### src/rtl/jt34061_sched.sv
// rtl/jt34061_sched.sv - VRAM cycle scheduler: SRT, refresh and host access arbitration and strobe sequencing
// Optional JT34061_SCHED_PAGE_EN: consecutive same-row host accesses stay in page mode.
module jt34061_sched #(
  parameter int          T_CAS       = 2,
  parameter int          T_PRE       = 2,
  parameter logic [11:0] RFSH_PERIOD = 12'd250
) (
  input  logic        clk,
  input  logic        rst_n,
  input  logic        cen,
  input  logic        line_req,
  input  logic [15:0] line_addr,
  input  logic [2:0]  rfsh_burst,
  input  logic        host_req,
  input  logic        host_we,
  input  logic [15:0] host_addr,
  input  logic [7:0]  host_din,
  output logic [7:0]  host_dout,
  output logic        host_ack,
  output logic        srt_miss,
  output logic [7:0]  rfsh_row,
  output logic        busy,
  output logic        vram_ras_n,
  output logic        vram_cas_n,
  output logic        vram_we_n,
  output logic        vram_trg_n,
  output logic [7:0]  vram_a,
  output logic [7:0]  vram_dout,
  input  logic [7:0]  vram_din
);

  typedef enum logic [2:0] {
    IDLE  = 3'd0,
    ROW   = 3'd1,
    COL   = 3'd2,
    RHOLD = 3'd3,
    PRE   = 3'd4,
    PGAP  = 3'd5
  } state_t;

  typedef enum logic [1:0] {
    OWN_SRT  = 2'd0,
    OWN_RFSH = 2'd1,
    OWN_HOST = 2'd2
  } owner_t;

  localparam logic [2:0] CAS_LAST = 3'(T_CAS - 1);
  localparam logic [2:0] PRE_LAST = 3'(T_PRE - 1);

  state_t      state, state_nxt;
  owner_t      owner;
  logic [2:0]  tcnt;
  logic [7:0]  lat_row, lat_col, lat_din;
  logic        lat_we;
  logic        srt_pend;
  logic [15:0] srt_addr, srt_cur;
  logic [11:0] rfsh_timer;
  logic        rfsh_wrap;
  logic [3:0]  rfsh_pend;
  logic [4:0]  rfsh_sum;
  logic        srt_want, rfsh_want;
  logic        grant, grant_srt, grant_rfsh;
  logic        cas_last, pre_last, host_done;
`ifdef JT34061_SCHED_PAGE_EN
  logic        page_hit;
`endif

  // A line_req arriving on the arbitration clk counts as pending SRT already
  always_comb begin
    srt_want   = srt_pend | line_req;
    srt_cur    = line_req ? line_addr : srt_addr;
    rfsh_want  = rfsh_pend != 4'd0;
    grant      = cen && (state == IDLE) && (srt_want || rfsh_want || host_req);
    grant_srt  = grant && srt_want;
    grant_rfsh = grant && !srt_want && rfsh_want;
    cas_last   = tcnt == CAS_LAST;
    pre_last   = tcnt == PRE_LAST;
    host_done  = cen && (state == COL) && cas_last && (owner == OWN_HOST);
    rfsh_wrap  = rfsh_timer == (RFSH_PERIOD - 12'd1);
    rfsh_sum   = {1'b0, rfsh_pend}
               + (rfsh_wrap ? {2'b00, rfsh_burst} : 5'd0)
               - {4'd0, grant_rfsh};
  end

`ifdef JT34061_SCHED_PAGE_EN
  always_comb begin
    page_hit = host_req && (host_addr[15:8] == lat_row) && !srt_want && !rfsh_want;
  end
`endif

  always_comb begin
    state_nxt = state;
    if (cen) begin
      case (state)
        IDLE:  if (grant) state_nxt = ROW;
        ROW:   state_nxt = (owner == OWN_RFSH) ? RHOLD : COL;
        COL: begin
          if (cas_last) begin
`ifdef JT34061_SCHED_PAGE_EN
            state_nxt = (owner == OWN_HOST) ? PGAP : PRE;
`else
            state_nxt = PRE;
`endif
          end
        end
        RHOLD: if (cas_last) state_nxt = PRE;
        PRE:   if (pre_last) state_nxt = IDLE;
`ifdef JT34061_SCHED_PAGE_EN
        PGAP:  state_nxt = page_hit ? COL : PRE;
`endif
        default: state_nxt = IDLE;
      endcase
    end
  end

  always_ff @(posedge clk or negedge rst_n) begin
    if (!rst_n) begin
      state      <= IDLE;
      owner      <= OWN_HOST;
      tcnt       <= 3'd0;
      lat_row    <= 8'd0;
      lat_col    <= 8'd0;
      lat_din    <= 8'd0;
      lat_we     <= 1'b0;
      srt_pend   <= 1'b0;
      srt_addr   <= 16'd0;
      rfsh_timer <= 12'd0;
      rfsh_pend  <= 4'd0;
      rfsh_row   <= 8'd0;
      host_dout  <= 8'd0;
      host_ack   <= 1'b0;
      srt_miss   <= 1'b0;
    end else begin
      host_ack <= host_done;
      srt_miss <= line_req && srt_pend;
      if (line_req) srt_addr <= line_addr;
      if (grant_srt)     srt_pend <= 1'b0;
      else if (line_req) srt_pend <= 1'b1;

      if (cen) begin
        state      <= state_nxt;
        tcnt       <= (state_nxt != state) ? 3'd0 : tcnt + 3'd1;
        rfsh_timer <= rfsh_wrap ? 12'd0 : rfsh_timer + 12'd1;
        rfsh_pend  <= (rfsh_sum > 5'd15) ? 4'd15 : rfsh_sum[3:0];

        if (grant) begin
          if (grant_srt) begin
            owner   <= OWN_SRT;
            lat_row <= srt_cur[15:8];
            lat_col <= srt_cur[7:0];
            lat_we  <= 1'b0;
          end else if (grant_rfsh) begin
            owner   <= OWN_RFSH;
            lat_row <= rfsh_row;
            lat_we  <= 1'b0;
          end else begin
            owner   <= OWN_HOST;
            lat_row <= host_addr[15:8];
            lat_col <= host_addr[7:0];
            lat_we  <= host_we;
            lat_din <= host_din;
          end
        end

        if (host_done && !lat_we) host_dout <= vram_din;
        if ((state == RHOLD) && cas_last) rfsh_row <= rfsh_row + 8'd1;
`ifdef JT34061_SCHED_PAGE_EN
        // Same row: only the column side of the access is reloaded
        if ((state == PGAP) && page_hit) begin
          lat_col <= host_addr[7:0];
          lat_we  <= host_we;
          lat_din <= host_din;
        end
`endif
      end
    end
  end

  // Strobes decode straight from state so an async reset releases them at once
  always_comb begin
    busy       = state != IDLE;
    vram_ras_n = 1'b1;
    vram_cas_n = 1'b1;
    vram_we_n  = 1'b1;
    vram_trg_n = 1'b1;
    vram_a     = 8'd0;
    vram_dout  = 8'd0;
    case (state)
      ROW: begin
        vram_ras_n = 1'b0;
        vram_trg_n = owner != OWN_SRT;
        vram_a     = lat_row;
      end
      COL: begin
        vram_ras_n = 1'b0;
        vram_cas_n = 1'b0;
        vram_trg_n = owner != OWN_SRT;
        vram_a     = lat_col;
        if ((owner == OWN_HOST) && lat_we) begin
          vram_we_n = 1'b0;
          vram_dout = lat_din;
        end
      end
      RHOLD: begin
        vram_ras_n = 1'b0;
        vram_a     = lat_row;
      end
      PGAP: begin
        vram_ras_n = 1'b0;
        vram_a     = lat_col;
      end
      default: ;
    endcase
  end

endmodule

### config.mk
export PLATFORM = asap7
export DESIGN_NAME = jt34061_sched
export DESIGN_NICKNAME = d
export VERILOG_FILES = /design/src/rtl/jt34061_sched.sv
export SDC_FILE = /design/constraint.sdc
export NUM_CORES = 1
export LEC_CHECK = 0
export ABC_AREA = 0
export BUFFER_PORTS_ARGS = -buffer_cell BUFx2_ASAP7_75t_R
export CAP_MARGIN = 10
export CORE_MARGIN = 1.5
export CORE_UTILIZATION = 41
export CORNER = BC
export CTS_CLUSTER_SIZE = 8
export DETAILED_ROUTE_END_ITERATION = 10
export GPL_ROUTABILITY_DRIVEN = 0
export HOLD_SLACK_MARGIN = 5.0
export PLACE_DENSITY = 0.66
export RECOVER_POWER = 50
export SLEW_MARGIN = 20
export SYNTH_ARGS = -nofsm -noshare
export SYNTH_HDL_FRONTEND = slang
export SYNTH_SLANG_ARGS = --single-unit
### constraint.sdc
# times in ps, capacitances in fF
create_clock -name clk -period 400 [get_ports clk]
set_input_delay 80 -clock clk [delete_from_list [all_inputs] [get_ports clk]]
set_output_delay 80 -clock clk [all_outputs]
set_load 2 [all_outputs]
== Word-level counts from Yosys, hierarchy flattened ==
Index checks and enable logic that the tools add are counted.

* ROM bits: 0
* Register bits: 84
* RAM bits: 0
* Input port bits: 57
* Word-level logic and storage cells: 95
* Bits in latches: 0
* Memories: 0

* Bitwise operators: 3
* Add/subtract/negate cells: 5
* Reductions and logical operators: 31
* Shift operators: 0
* Order comparisons: 1
* Eq/ne operators: 11
* Multiplexer cells: 29
* Divide/modulo/power cells: 0
* Multiply operators: 0

{| class="wikitable"
|+ Operators with widths
! cell !! number
|-
| $mux 8 || 6
|-
| $mux 3 || 6
|-
| $mux 16 || 1
|-
| $pmux 8 s2 || 1
|-
| $add 12x1->12 const B || 1
|-
| $eq 12x8->1 const B || 1
|-
| $logic_and 1x1->1 || 12
|-
| $mux 12 || 1
|-
| $pmux 3 s4 || 1
|-
| $mux 1 || 10
|-
| $add 8x1->8 const B || 1
|-
| $reduce_or 2->1 || 4
|-
| $eq 3x1->1 const B || 2
|-
| $eq 3x2->1 const B || 2
|-
| $eq 3x3->1 const B || 2
|-
| $reduce_and 2->1 || 3
|-
| $add 4x3->5 || 1
|-
| $gt 5x4->1 const B || 1
|-
| $sub 5x1->5 || 1
|-
| $mux 2 || 2
|-
| $mux 4 || 1
|-
| $reduce_and 4->1 || 1
|-
| $reduce_bool 2->1 || 2
|-
| $reduce_bool 4->1 || 1
|-
| other kinds (13) || 16
|}

== Depth between registers and ports, before layout ==
Gate-level depths: netlist of run 1.

* Depth after elaboration: 9
* Gate-level depth with buffers: 12

== Worst setup path before layout of run 1 ==
Ideal clock, no wire load.

* Path kind: input to register
* From: input cen
* To: register rfsh_pend[1]
* Path buffers: 3
* Path slack: 71.1 ps
* Stages on the path: 12
* Required time: 384.4 ps
* Arrival: 313.3 ps
* Library setup time: 15.6 ps
* Path through: BUFx6f INVx3 BUFx4f OR5x1 BUFx6f XOR2x2 OR2x2 FAx1 AND5x1 OAI21x1 AND2x2 AOI22x1

* Longest elaborated chain between the ends: 7

{| class="wikitable"
|+ RTL lines
! what !! line !! RTL
|-
| start, declared || 10 || <nowiki>input logic cen,</nowiki>
|-
| $logic_and 1x1->1 (2 in series) || 73 || <nowiki>grant = cen && (state == IDLE) && (srt_want || rfsh_want || host_req);</nowiki>
|-
| $logic_and 1x1->1 (2 in series) || 75 || <nowiki>grant_rfsh = grant && !srt_want && rfsh_want;</nowiki>
|-
| $sub 5x1->5 || 82 || <nowiki>- {4'd0, grant_rfsh};</nowiki>
|-
| $gt 5x4->1 || 144 || <nowiki>rfsh_pend <= (rfsh_sum > 5'd15) ? 4'd15 : rfsh_sum[3:0];</nowiki>
|-
| $mux 4 || 144 ||
|-
| end signal, assigned || 144 ||
|-
| end, declared || 59 || <nowiki>logic [3:0] rfsh_pend;</nowiki>
|}

Parallel ways exist; a longest one is shown, timed or not.
A chain may end at the register's enable or synchronous reset.

== Final worst setup path of run 1 ==
* From: register state[2]
* To: output vram_dout[7]

* Longest elaborated chain between the ends: 2

{| class="wikitable"
|+ RTL lines
! what !! line !! RTL
|-
| start, declared || 50 || <nowiki>state_t state, state_nxt;</nowiki>
|-
| start signal, assigned || 141 || <nowiki>state <= state_nxt;</nowiki>
|-
| $eq 3x2->1 || 188 || <nowiki>case (state)</nowiki>
|-
| $mux 8 || 188 ||
|-
| end, declared || 28 || <nowiki>output logic [7:0] vram_dout,</nowiki>
|}

Every way passes these cells.

==> flow_metrics.tcl, run 1 <==
set metrics [dict create \
    post_route_cells_drive_above_1_share_pct 33.3 \
    final_worst_path_cycle_share_pct 82.7 \
    async_reset_ff_share_pct 100 \
    drt_drc_violations_left 0 \
    hold_class "reg -> reg" \
    synth.yosys.seq_area_share_pct 48.4 \
    final_common_cell "BUFx2_ASAP7_75t_R" \
    post_dp_cell_area_um2 77.6 \
    power_uw 1290 \
    ys_seq_elements 84 \
    finalMaxSlewViolations 0 \
    place.detailed.hpwl_um 1050 \
    synth_area_per_cell_um2 0.152 \
    critPathKind "reg -> out" \
    power.static_leakage_uw 0.0380 \
    clock_path_buffers 2 \
    wl_um 1350 \
    cts_resized 0 \
    viasPerCell 6.46 \
    start_util_pct 41.9 \
    cp_data_required_time_ps 320 \
    cap_viol_max_count 0 \
    grt_max_degree 44 \
    die_width_um 15.7 \
    cts.sink_count 84 \
    place.port_buffers 95 \
    die-height_um 15.7 \
    period_needed_ps 331 \
    ff2ff_setup_slack_ps 88 \
    grt_overflow_total 0 \
    totalNegativeSetupSlack_ps 0 \
    fin_skew_ps 3.21 \
    postSynth.topFlopCell "DFFASRHQNx1_ASAP7_75t_R" \
    crit_path_start_kind "flop" \
    slew_headroom_pct 52.9 \
    synthToLayoutAreaGrowth_pct 20.2 \
    outcome "finished clean" \
    final_setup_violation_count 0 \
    crit_path_max_fanout 9 \
    die-area_um2 245 \
    vias_in_the_first_global_route 4419 \
    first_iter_violations 76 \
    floorplan.io_pins 96 \
    setup.worst_path.end_class "primary output" \
    critPathSlowestCell "DFFASRHQNx1_ASAP7_75t_R" \
    clkLatencyLatePin_ps 48 \
    vias 4519 \
    cts-root-buf "BUFx4_ASAP7_75t_R" \
    grt_first_pass_wirelength_um 2160 \
    final_net_count 662 \
    row_count 46 \
    ant_nets 0 \
    htree_num_levels 3 \
    worstPathCellList "INVx1 -> OR3x1 -> OR4x1 -> NOR2x1 -> BUFx2" \
    rsz_0062_raised_after_global_routing "false" \
    postCtsSetupRepairBufs 0 \
    vdd.ir_drop.worst_mv 3.72 \
    layout.cell_area.non_filler_um2 79.0 \
    routedWlPerCell_um 1.93 \
    final_cell_mix "BUFx2_ASAP7_75t_R (99), DFFASRHQNx1_ASAP7_75t_R (84), TIEHIx1_ASAP7_75t_R (84), NAND2x1_ASAP7_75t_R (43), INVx1_ASAP7_75t_R (38)" \
    insertedDiodeCount 0 \
    ys_types 36 \
    slowest_delay_ps 61 \
    final-hold-violation-count 0 \
    mappedNetlistArea_um2 65.7 \
    synth.yosys.warnings 1 \
    core_region_area_um2 157 \
    globalRouteTotalUtil_pct 6.81 \
    post_cts_hold_buffer_count 0 \
    postSynthCellCount 431 \
    worst_pin_slew_ps 151 \
    tritoncts_clock_tree "built" \
    p_per_area_nw_per_um2 16300 \
    cts_buffers 9 \
    max_freq_ghz 3.02 \
    first_pass_iters 4 \
    cts.reportedPaths.clkPinSlew_ps 19 \
    critical_path_arrival_ps 251 \
]
## registers in the layout, summed over array words and instances, names as in the netlist, 2 cells and up
signal	count
lat_din	8
lat_row	8
rfsh_timer	12
srt_addr	16
rfsh_pend	4
owner	2
state	3
host_dout	8
rfsh_row	8
tcnt	3
lat_col	8
## power by group
| part | internal [uW] | switching, uW |
|---|---|---|
| logic | 269 | 277 |
| registers | 425 | 113 |
| clock network | 94.7 | 108 |
| total | 789 | 498 |
## cell usage after synthesis (4+ instances only)
cell type | count | area share [%]
AND2x2_ASAP7_75t_R | 25 | 3.3
AND3x1_ASAP7_75t_R | 13 | 1.7
AND4x1_ASAP7_75t_R | 9 | 1.4
AO21x1_ASAP7_75t_R | 16 | 2.1
AOI211x1_ASAP7_75t_R | 6 | 1.6
AOI21x1_ASAP7_75t_R | 10 | 1.8
BUFx2_ASAP7_75t_R | 14 | 1.6
DFFASRHQNx1_ASAP7_75t_R | 84 | 48
INVx1_ASAP7_75t_R | 37 | 2.5
NAND2x1_ASAP7_75t_R | 43 | 5.7
NOR2x1_ASAP7_75t_R | 35 | 4.7
OA211x2_ASAP7_75t_R | 10 | 1.8
OA21x2_ASAP7_75t_R | 25 | 3.9
OAI21x1_ASAP7_75t_R | 16 | 2.8
OAI22x1_ASAP7_75t_R | 8 | 1.8
OR2x2_ASAP7_75t_R | 6 | 0.80
OR3x1_ASAP7_75t_R | 21 | 2.8
OR4x1_ASAP7_75t_R | 4 | 0.62
OR5x1_ASAP7_75t_R | 5 | 0.89
XNOR2x2_ASAP7_75t_R | 11 | 2.7
XOR2x2_ASAP7_75t_R | 7 | 1.7
## logic make-up (layout without fill, tap and decap cells)
kind of cell             count (synthesis)  after routing  synth area share (%)
buffers and inverters                   61            154                  5.50
other                                    1             84                0.0665
adder cells (fa/ha/maj)                  2              2                 0.621
AO/OA/AOI/OAI                           98             98                  17.6
flip-flops                              84             84                  48.4
AND/OR/NAND/NOR                        165            165                  22.8
XOR/XNOR                                20             20                  4.92
## through the flow
step | util [%] | setup WS (ps) | hold slack, ps | instances
floorplan | - | 71.1 | 38.5 | 514
global placement | 49.4 | 86.4 | 39.4 | 684
detailed placement | 49.4 | 83.1 | 39.9 | 684
CTS | 50.5 | 67.5 | 40.0 | 699
global route | 50.4 | 61.6 | 39.5 | 699
finish | 50.4 | 69.1 | 39.7 | 699
## final cells by class
class / instances / area (um2)
flip-flops and latches: 84 / 31.8
tie cells: 84 / 3.67
well taps: 92 / 2.68
clock inverters: 3 / 0.233
repair buffers: 99 / 7.23
multi-input cells: 285 / 30.1
inverters: 40 / 1.79
clock buffers: 12 / 1.46
fillers: 875 / 77.9
## per-layer routing
layer,vias up,GRT usage [%],wire [um]
M1,1701,-,-
M2,2501,14.3,494
M3,243,13.8,665
M4,74,2.05,94
M5,0,3.09,91
M6,0,0,0
M7,-,0,0
## final timing paths
path	start	end	cells after the start
hold / removal	lat_row[6]	lat_row[6]	1
max in group asynchronous	rst_n	rfsh_timer[5]	2
setup reg to reg	state[1]	rfsh_pend[0]	10
hold reg to reg	lat_row[6]	lat_row[6]	1
min in group asynchronous	rst_n	srt_addr[11]	1
setup / recovery	state[2]	vram_dout[7]	5
## critical path, delay by kind of cell, from the launching register on
kind,cells,cell delay [ps]
simple gates,3,100
flops,1,61
buf+inv,2,37
(Power assumes the default switching activity.)
==> inputs of run 2 (changes only) <==
clock period = 330 ps   (was 400 ps; I/O delays follow)
==> run 2 against run 1 <==
Combinational power up 25%. Core utilization up 0.51 points. Power up 23%. Worst setup slack worse by 53 ps. Via count up 0.35%. Final area up 1.0%. Non-clock buffer count up 6. First-iteration DRC count up 30%. Wire length up 2.2%. Count of clock-buffer cells in the layout up 2. Critical path type unchanged.
==> flow_metrics.tcl, run 2 (same netlist as run 1, synthesis figures left out) <==
set metrics [dict create \
    finalMaxSlewViolations 0 \
    clock_path_buffers 2 \
    globalRouteTotalUtil_pct 6.90 \
    worst_pin_slew_ps 123 \
    largest_registers "srt_addr (16), rfsh_timer (12)" \
    cp_data_required_time_ps 264 \
    vias_in_the_first_global_route 4390 \
    vdd.ir_drop.worst_mv 4.47 \
    registers.top_by_ff_count "srt_addr" \
    final_common_cell "BUFx2_ASAP7_75t_R" \
    row_count 46 \
    final_net_count 668 \
    post_route_cells_drive_above_1_share_pct 34.2 \
    rsz_0062_raised_after_global_routing "false" \
    setup_ws_ps 15.9 \
    critPathKind "reg -> out" \
    final_setup_violation_count 0 \
    vias 4535 \
    final_cell_mix "BUFx2_ASAP7_75t_R (102), DFFASRHQNx1_ASAP7_75t_R (84), TIEHIx1_ASAP7_75t_R (84), NAND2x1_ASAP7_75t_R (43), INVx1_ASAP7_75t_R (38)" \
    die-height_um 15.7 \
    place_ws_ps 30.7 \
    tritoncts_clock_tree "built" \
    first_pass_iters 3 \
    totalNegativeSetupSlack_ps 0 \
    cts_resized 0 \
    fin_skew_ps 3.38 \
    die_width_um 15.7 \
    grt_max_degree 36 \
    htree_num_levels 3 \
    period_needed_ps 314 \
    crit_path_max_fanout 9 \
    postCtsSetupRepairBufs 0 \
    cts.reportedPaths.clkPinSlew_ps 19 \
    setup.worst_path.end_class "primary output" \
    slowest_delay_ps 55 \
    synthToLayoutAreaGrowth_pct 21.5 \
    crit_path_start_kind "flop" \
    insertedDiodeCount 0 \
    slew_headroom_pct 61.5 \
    routedWlPerCell_um 1.95 \
    critical_path_arrival_ps 248 \
    clkLatencyLatePin_ps 48 \
    drt_drc_violations_left 0 \
    cts-root-buf "BUFx4_ASAP7_75t_R" \
    grt_overflow_total 0 \
    max_freq_ghz 3.18 \
    largest_reg_flops 16 \
    outcome "finished clean" \
    viasPerCell 6.42 \
    critPathSlowestCell "OR4x1_ASAP7_75t_R" \
    floorplan.io_pins 96 \
    final_worst_path_cycle_share_pct 95.2 \
    final-hold-violation-count 0 \
    fin_cells 706 \
    hold_class "in -> reg" \
    grt_first_pass_wirelength_um 2160 \
    placedCellCount 690 \
    cts_buffers 9 \
    ant_nets 0 \
    cts.sink_count 84 \
    place.detailed.hpwl_um 1080 \
    place.port_buffers 95 \
    cap_viol_max_count 0 \
    start_util_pct 41.9 \
    worstPathCellList "BUFx3 -> INVx1 -> OR3x1 -> OR4x1 -> NOR2x1 -> BUFx2" \
    ff2ff_setup_slack_ps 29 \
    die-area_um2 245 \
    post_cts_hold_buffer_count 0 \
    first_iter_violations 99 \
    p_per_area_nw_per_um2 19900 \
    wl_um 1380 \
    core_region_area_um2 157 \
    power.static_leakage_uw 0.0388 \
]
-- run 2: cell types whose count changed in the layout (fill, tap and decap cells not counted) --
cell and change:
INVx4_ASAP7_75t_R -1, BUFx3_ASAP7_75t_R +4, AND3x1_ASAP7_75t_R -1, BUFx2_ASAP7_75t_R +3
AND3x4_ASAP7_75t_R +1, INVx5_ASAP7_75t_R +1, BUFx8_ASAP7_75t_R +1, INVx3_ASAP7_75t_R -1
-- run 2: final cells by class --
type / instances / area [um2]
clock inverters: 2 / 0.175
repair buffers: 105 / 7.73
clock buffers: 14 / 1.71
well taps: 92 / 2.68
tie cells: 84 / 3.67
flip-flops and latches: 84 / 31.8
multi-input cells: 285 / 30.2
inverters: 40 / 1.79
fillers: 837 / 77.1
-- run 2: worst paths after layout --
| kind | from | to | depth (start not counted) |
|---|---|---|---|
| worst max-delay path | state[0] | vram_dout[4] | 6 |
| worst min-delay path | host_din[7] | lat_din[7] | 2 |
| worst max register to register | rfsh_timer[7] | rfsh_pend[1] | 10 |
| worst min register to register | lat_row[5] | lat_row[5] | 1 |
| max in group asynchronous | rst_n | lat_din[0] | 2 |
| min in group asynchronous | rst_n | srt_addr[10] | 1 |
-- run 2: through the flow --
step                instance area [um2]  hold slack (ps)  util, %  total power (uW)
floorplan                          69.4             38.5        -              1190
global placement                   78.1             39.4     49.8              1330
detailed placement                 78.1             39.9     49.8              1340
CTS                                80.0             26.9     51.0              1600
global route                       79.8             25.3     50.9              1650
finish                             79.8             29.6     50.9              1590
-- run 2: report_power, final --
part / leakage (uW) / internal (uW) / switching, uW
Sequential: 0.0100 / 515 / 127
Combinational: 0.0272 / 336 / 349
Clock: 0.00151 / 131 / 131
-- run 2: routing by layer --
layer | track usage, % | vias up | wire length [um]
M1 | - | 1713 | -
M2 | 14.5 | 2511 | 504
M3 | 14.2 | 235 | 694
M4 | 1.68 | 76 | 93
M5 | 3.19 | 0 | 83
M6 | 0 | 0 | 0
M7 | 0 | - | 0
-- run 2: worst max-delay path, delay by kind of cell (launching register included) --
kind | cells | cell delay, ps
flip-flops | 1 | 48
buffers and inverters | 3 | 49
AND/OR/NAND/NOR | 3 | 99
==> inputs of run 3 (changes only) <==
CTS_BUF_LIST = BUFx8_ASAP7_75t_R   (was unset)
==> run 3 against run 2 <==
Fmax increased by 2.4%. Wire length grew 0.44%. Count of clock-buffer cells in the layout is 4 lower. Global-route usage about the same. Core utilization is 0.16 points higher. Via count grew 0.95%. Sequential share of layout area is 0.12 points lower. Power grew 1.4%. Non-clock buffer count unchanged. Critical path depth unchanged. Largest cell class unchanged.
==> flow_metrics.tcl, run 3 (same netlist as run 1, synthesis figures left out) <==
set metrics [dict create \
    outcome "finished clean" \
    final_cell_mix "BUFx2_ASAP7_75t_R (100), DFFASRHQNx1_ASAP7_75t_R (84), TIEHIx1_ASAP7_75t_R (84), NAND2x1_ASAP7_75t_R (43), INVx1_ASAP7_75t_R (40)" \
    final_setup_violation_count 0 \
    ant_nets 0 \
    viasPerCell 6.48 \
    cp_data_required_time_ps 264 \
    setup.worst_path.end_class "primary output" \
    cts_buffers 9 \
    die-area_um2 245 \
    top_signal_layer_used "M5" \
    clock_path_buffers 2 \
    grt_first_pass_wirelength_um 2170 \
    worst_hold_slack_ps 37.5 \
    reg2reg_start "rfsh_timer[0]" \
    vias_in_the_first_global_route 4397 \
    rsz_0062_raised_after_global_routing "false" \
    place.detailed.hpwl_um 1080 \
    htree_num_levels 3 \
    cts.reportedPaths.clkPinSlew_ps 13 \
    critical_path.startpoint "state[0]" \
    row_count 46 \
    dr_wl_m3_um 698 \
    cap_viol_max_count 0 \
    period_needed_ps 307 \
    final_worst_path_cycle_share_pct 92.9 \
    clkLatencyLatePin_ps 42 \
    hold_class "in -> reg" \
    final-hold-violation-count 0 \
    first_pass_iters 3 \
    max_freq_ghz 3.26 \
    power.static_leakage_uw 0.0390 \
    place.port_buffers 95 \
    vias 4578 \
    post_route_cells_drive_above_1_share_pct 33.9 \
    fin_skew_ps 2.85 \
    p_per_area_nw_per_um2 20100 \
    slew_headroom_pct 61.0 \
    final_common_cell "BUFx2_ASAP7_75t_R" \
    cts_resized 0 \
    critical_path_arrival_ps 241 \
    post-route-util_pct 51.0 \
    worst_pin_slew_ps 125 \
    registers.top_by_ff_count "srt_addr" \
    route.m4.wl_um 89 \
    insertedDiodeCount 0 \
    tritoncts_clock_tree "built" \
    routedWlPerCell_um 1.96 \
    critPathKind "reg -> out" \
    ff2ff_setup_slack_ps 31 \
    worst_r2r_endpoint "rfsh_pend[2]" \
    share_clk_of_total_power_pct 17.4 \
    sw_frac_of_total_pct 38.1 \
    start_util_pct 41.9 \
    post_cts_hold_buffer_count 0 \
    core_region_area_um2 157 \
    floorplan.io_pins 96 \
    grt_max_degree 36 \
    synthToLayoutAreaGrowth_pct 21.8 \
    cts.sink_count 84 \
    power_switching_uw 613 \
    die-height_um 15.7 \
    num-fill-cells 838 \
    share_seq_of_total_power_pct 40.0 \
    crit_path_start_kind "flop" \
    globalRouteTotalUtil_pct 6.93 \
    comb_power_share_pct 42.6 \
    final_net_count 668 \
    post_dp_cell_area_um2 78.1 \
    first_iter_violations 98 \
    die_width_um 15.7 \
    p_int_uw 997 \
    wl_m2_um 507 \
    crit_path_max_fanout 9 \
    grt_overflow_total 0 \
    cts-root-buf "BUFx8_ASAP7_75t_R" \
    largest_registers "srt_addr (16), rfsh_timer (12)" \
    cp-endpoint "vram_dout[4]" \
    wl_um 1380 \
    largest_reg_flops 16 \
    postCtsSetupRepairBufs 0 \
    totalNegativeSetupSlack_ps 0 \
    layout.cell_area.non_filler_um2 80.1 \
    finalMaxSlewViolations 0 \
    vdd.ir_drop.worst_mv 4.88 \
    worst_r2r_path_depth 10 \
    drt_drc_violations_left 0 \
]
run 3: cell types whose count changed in the layout (fill, tap and decap cells not counted), sizes merged:
cell  delta
INV      +4
BUF      -4
run 3: area by class of cell:
class	instances	area (um2)	area share [%]
inverter	40	1.79	2.24
timing repair buffer	105	7.73	9.65
clock inverter	6	0.379	0.473
tap	92	2.68	3.35
sequential	84	31.8	39.8
multi-input combinational	285	30.2	37.7
tie	84	3.67	4.59
clock buffer	10	1.75	2.18
run 3: power by group through the flow:
stage / Sequential (uW) / Combinational [uW] / Clock (uW)
final: 645 / 686 / 280
after global routing: 654 / 721 / 298
after global placement: 651 / 683 / 0
after CTS: 646 / 692 / 285
after floorplan: 636 / 553 / 0
after detailed placement: 654 / 689 / 0
run 3: worst max-delay path, cell delays in order, from the launching register on:
cell and delay (ps):
DFFASRHQNx1_ASAP7_75t_R 46, BUFx3_ASAP7_75t_R 20, INVx1_ASAP7_75t_R 12, OR3x1_ASAP7_75t_R 29, OR4x1_ASAP7_75t_R 55, NOR2x1_ASAP7_75t_R 15
BUFx2_ASAP7_75t_R 18
run 3: metal layers:
layer	track usage, %	vias up
M6	0	0
M5	3.34	0
M2	14.6	2550
M4	1.64	78
M3	14.2	237
M1	-	1713
M7	0	-
run 3: worst min path at each step:
stage	from	to	slack (ps)	depth (start not counted)
floorplan	lat_row[0]	lat_row[0]	38	1
global placement	lat_row[5]	lat_row[5]	39	1
finish	host_din[6]	lat_din[6]	38	2
CTS	host_din[7]	lat_din[7]	35	2
global route	host_din[5]	lat_din[5]	35	2
detailed placement	lat_row[5]	lat_row[5]	40	1
run 3: stage by stage:
stage / setup WS, ps / std cells / power, uW
after global routing: 15.6 / 706 / 1670
after floorplan: 15.1 / 514 / 1190
after CTS: 23.2 / 706 / 1620
after global placement: 33.9 / 690 / 1330
final: 23.4 / 706 / 1610
after detailed placement: 30.7 / 690 / 1340
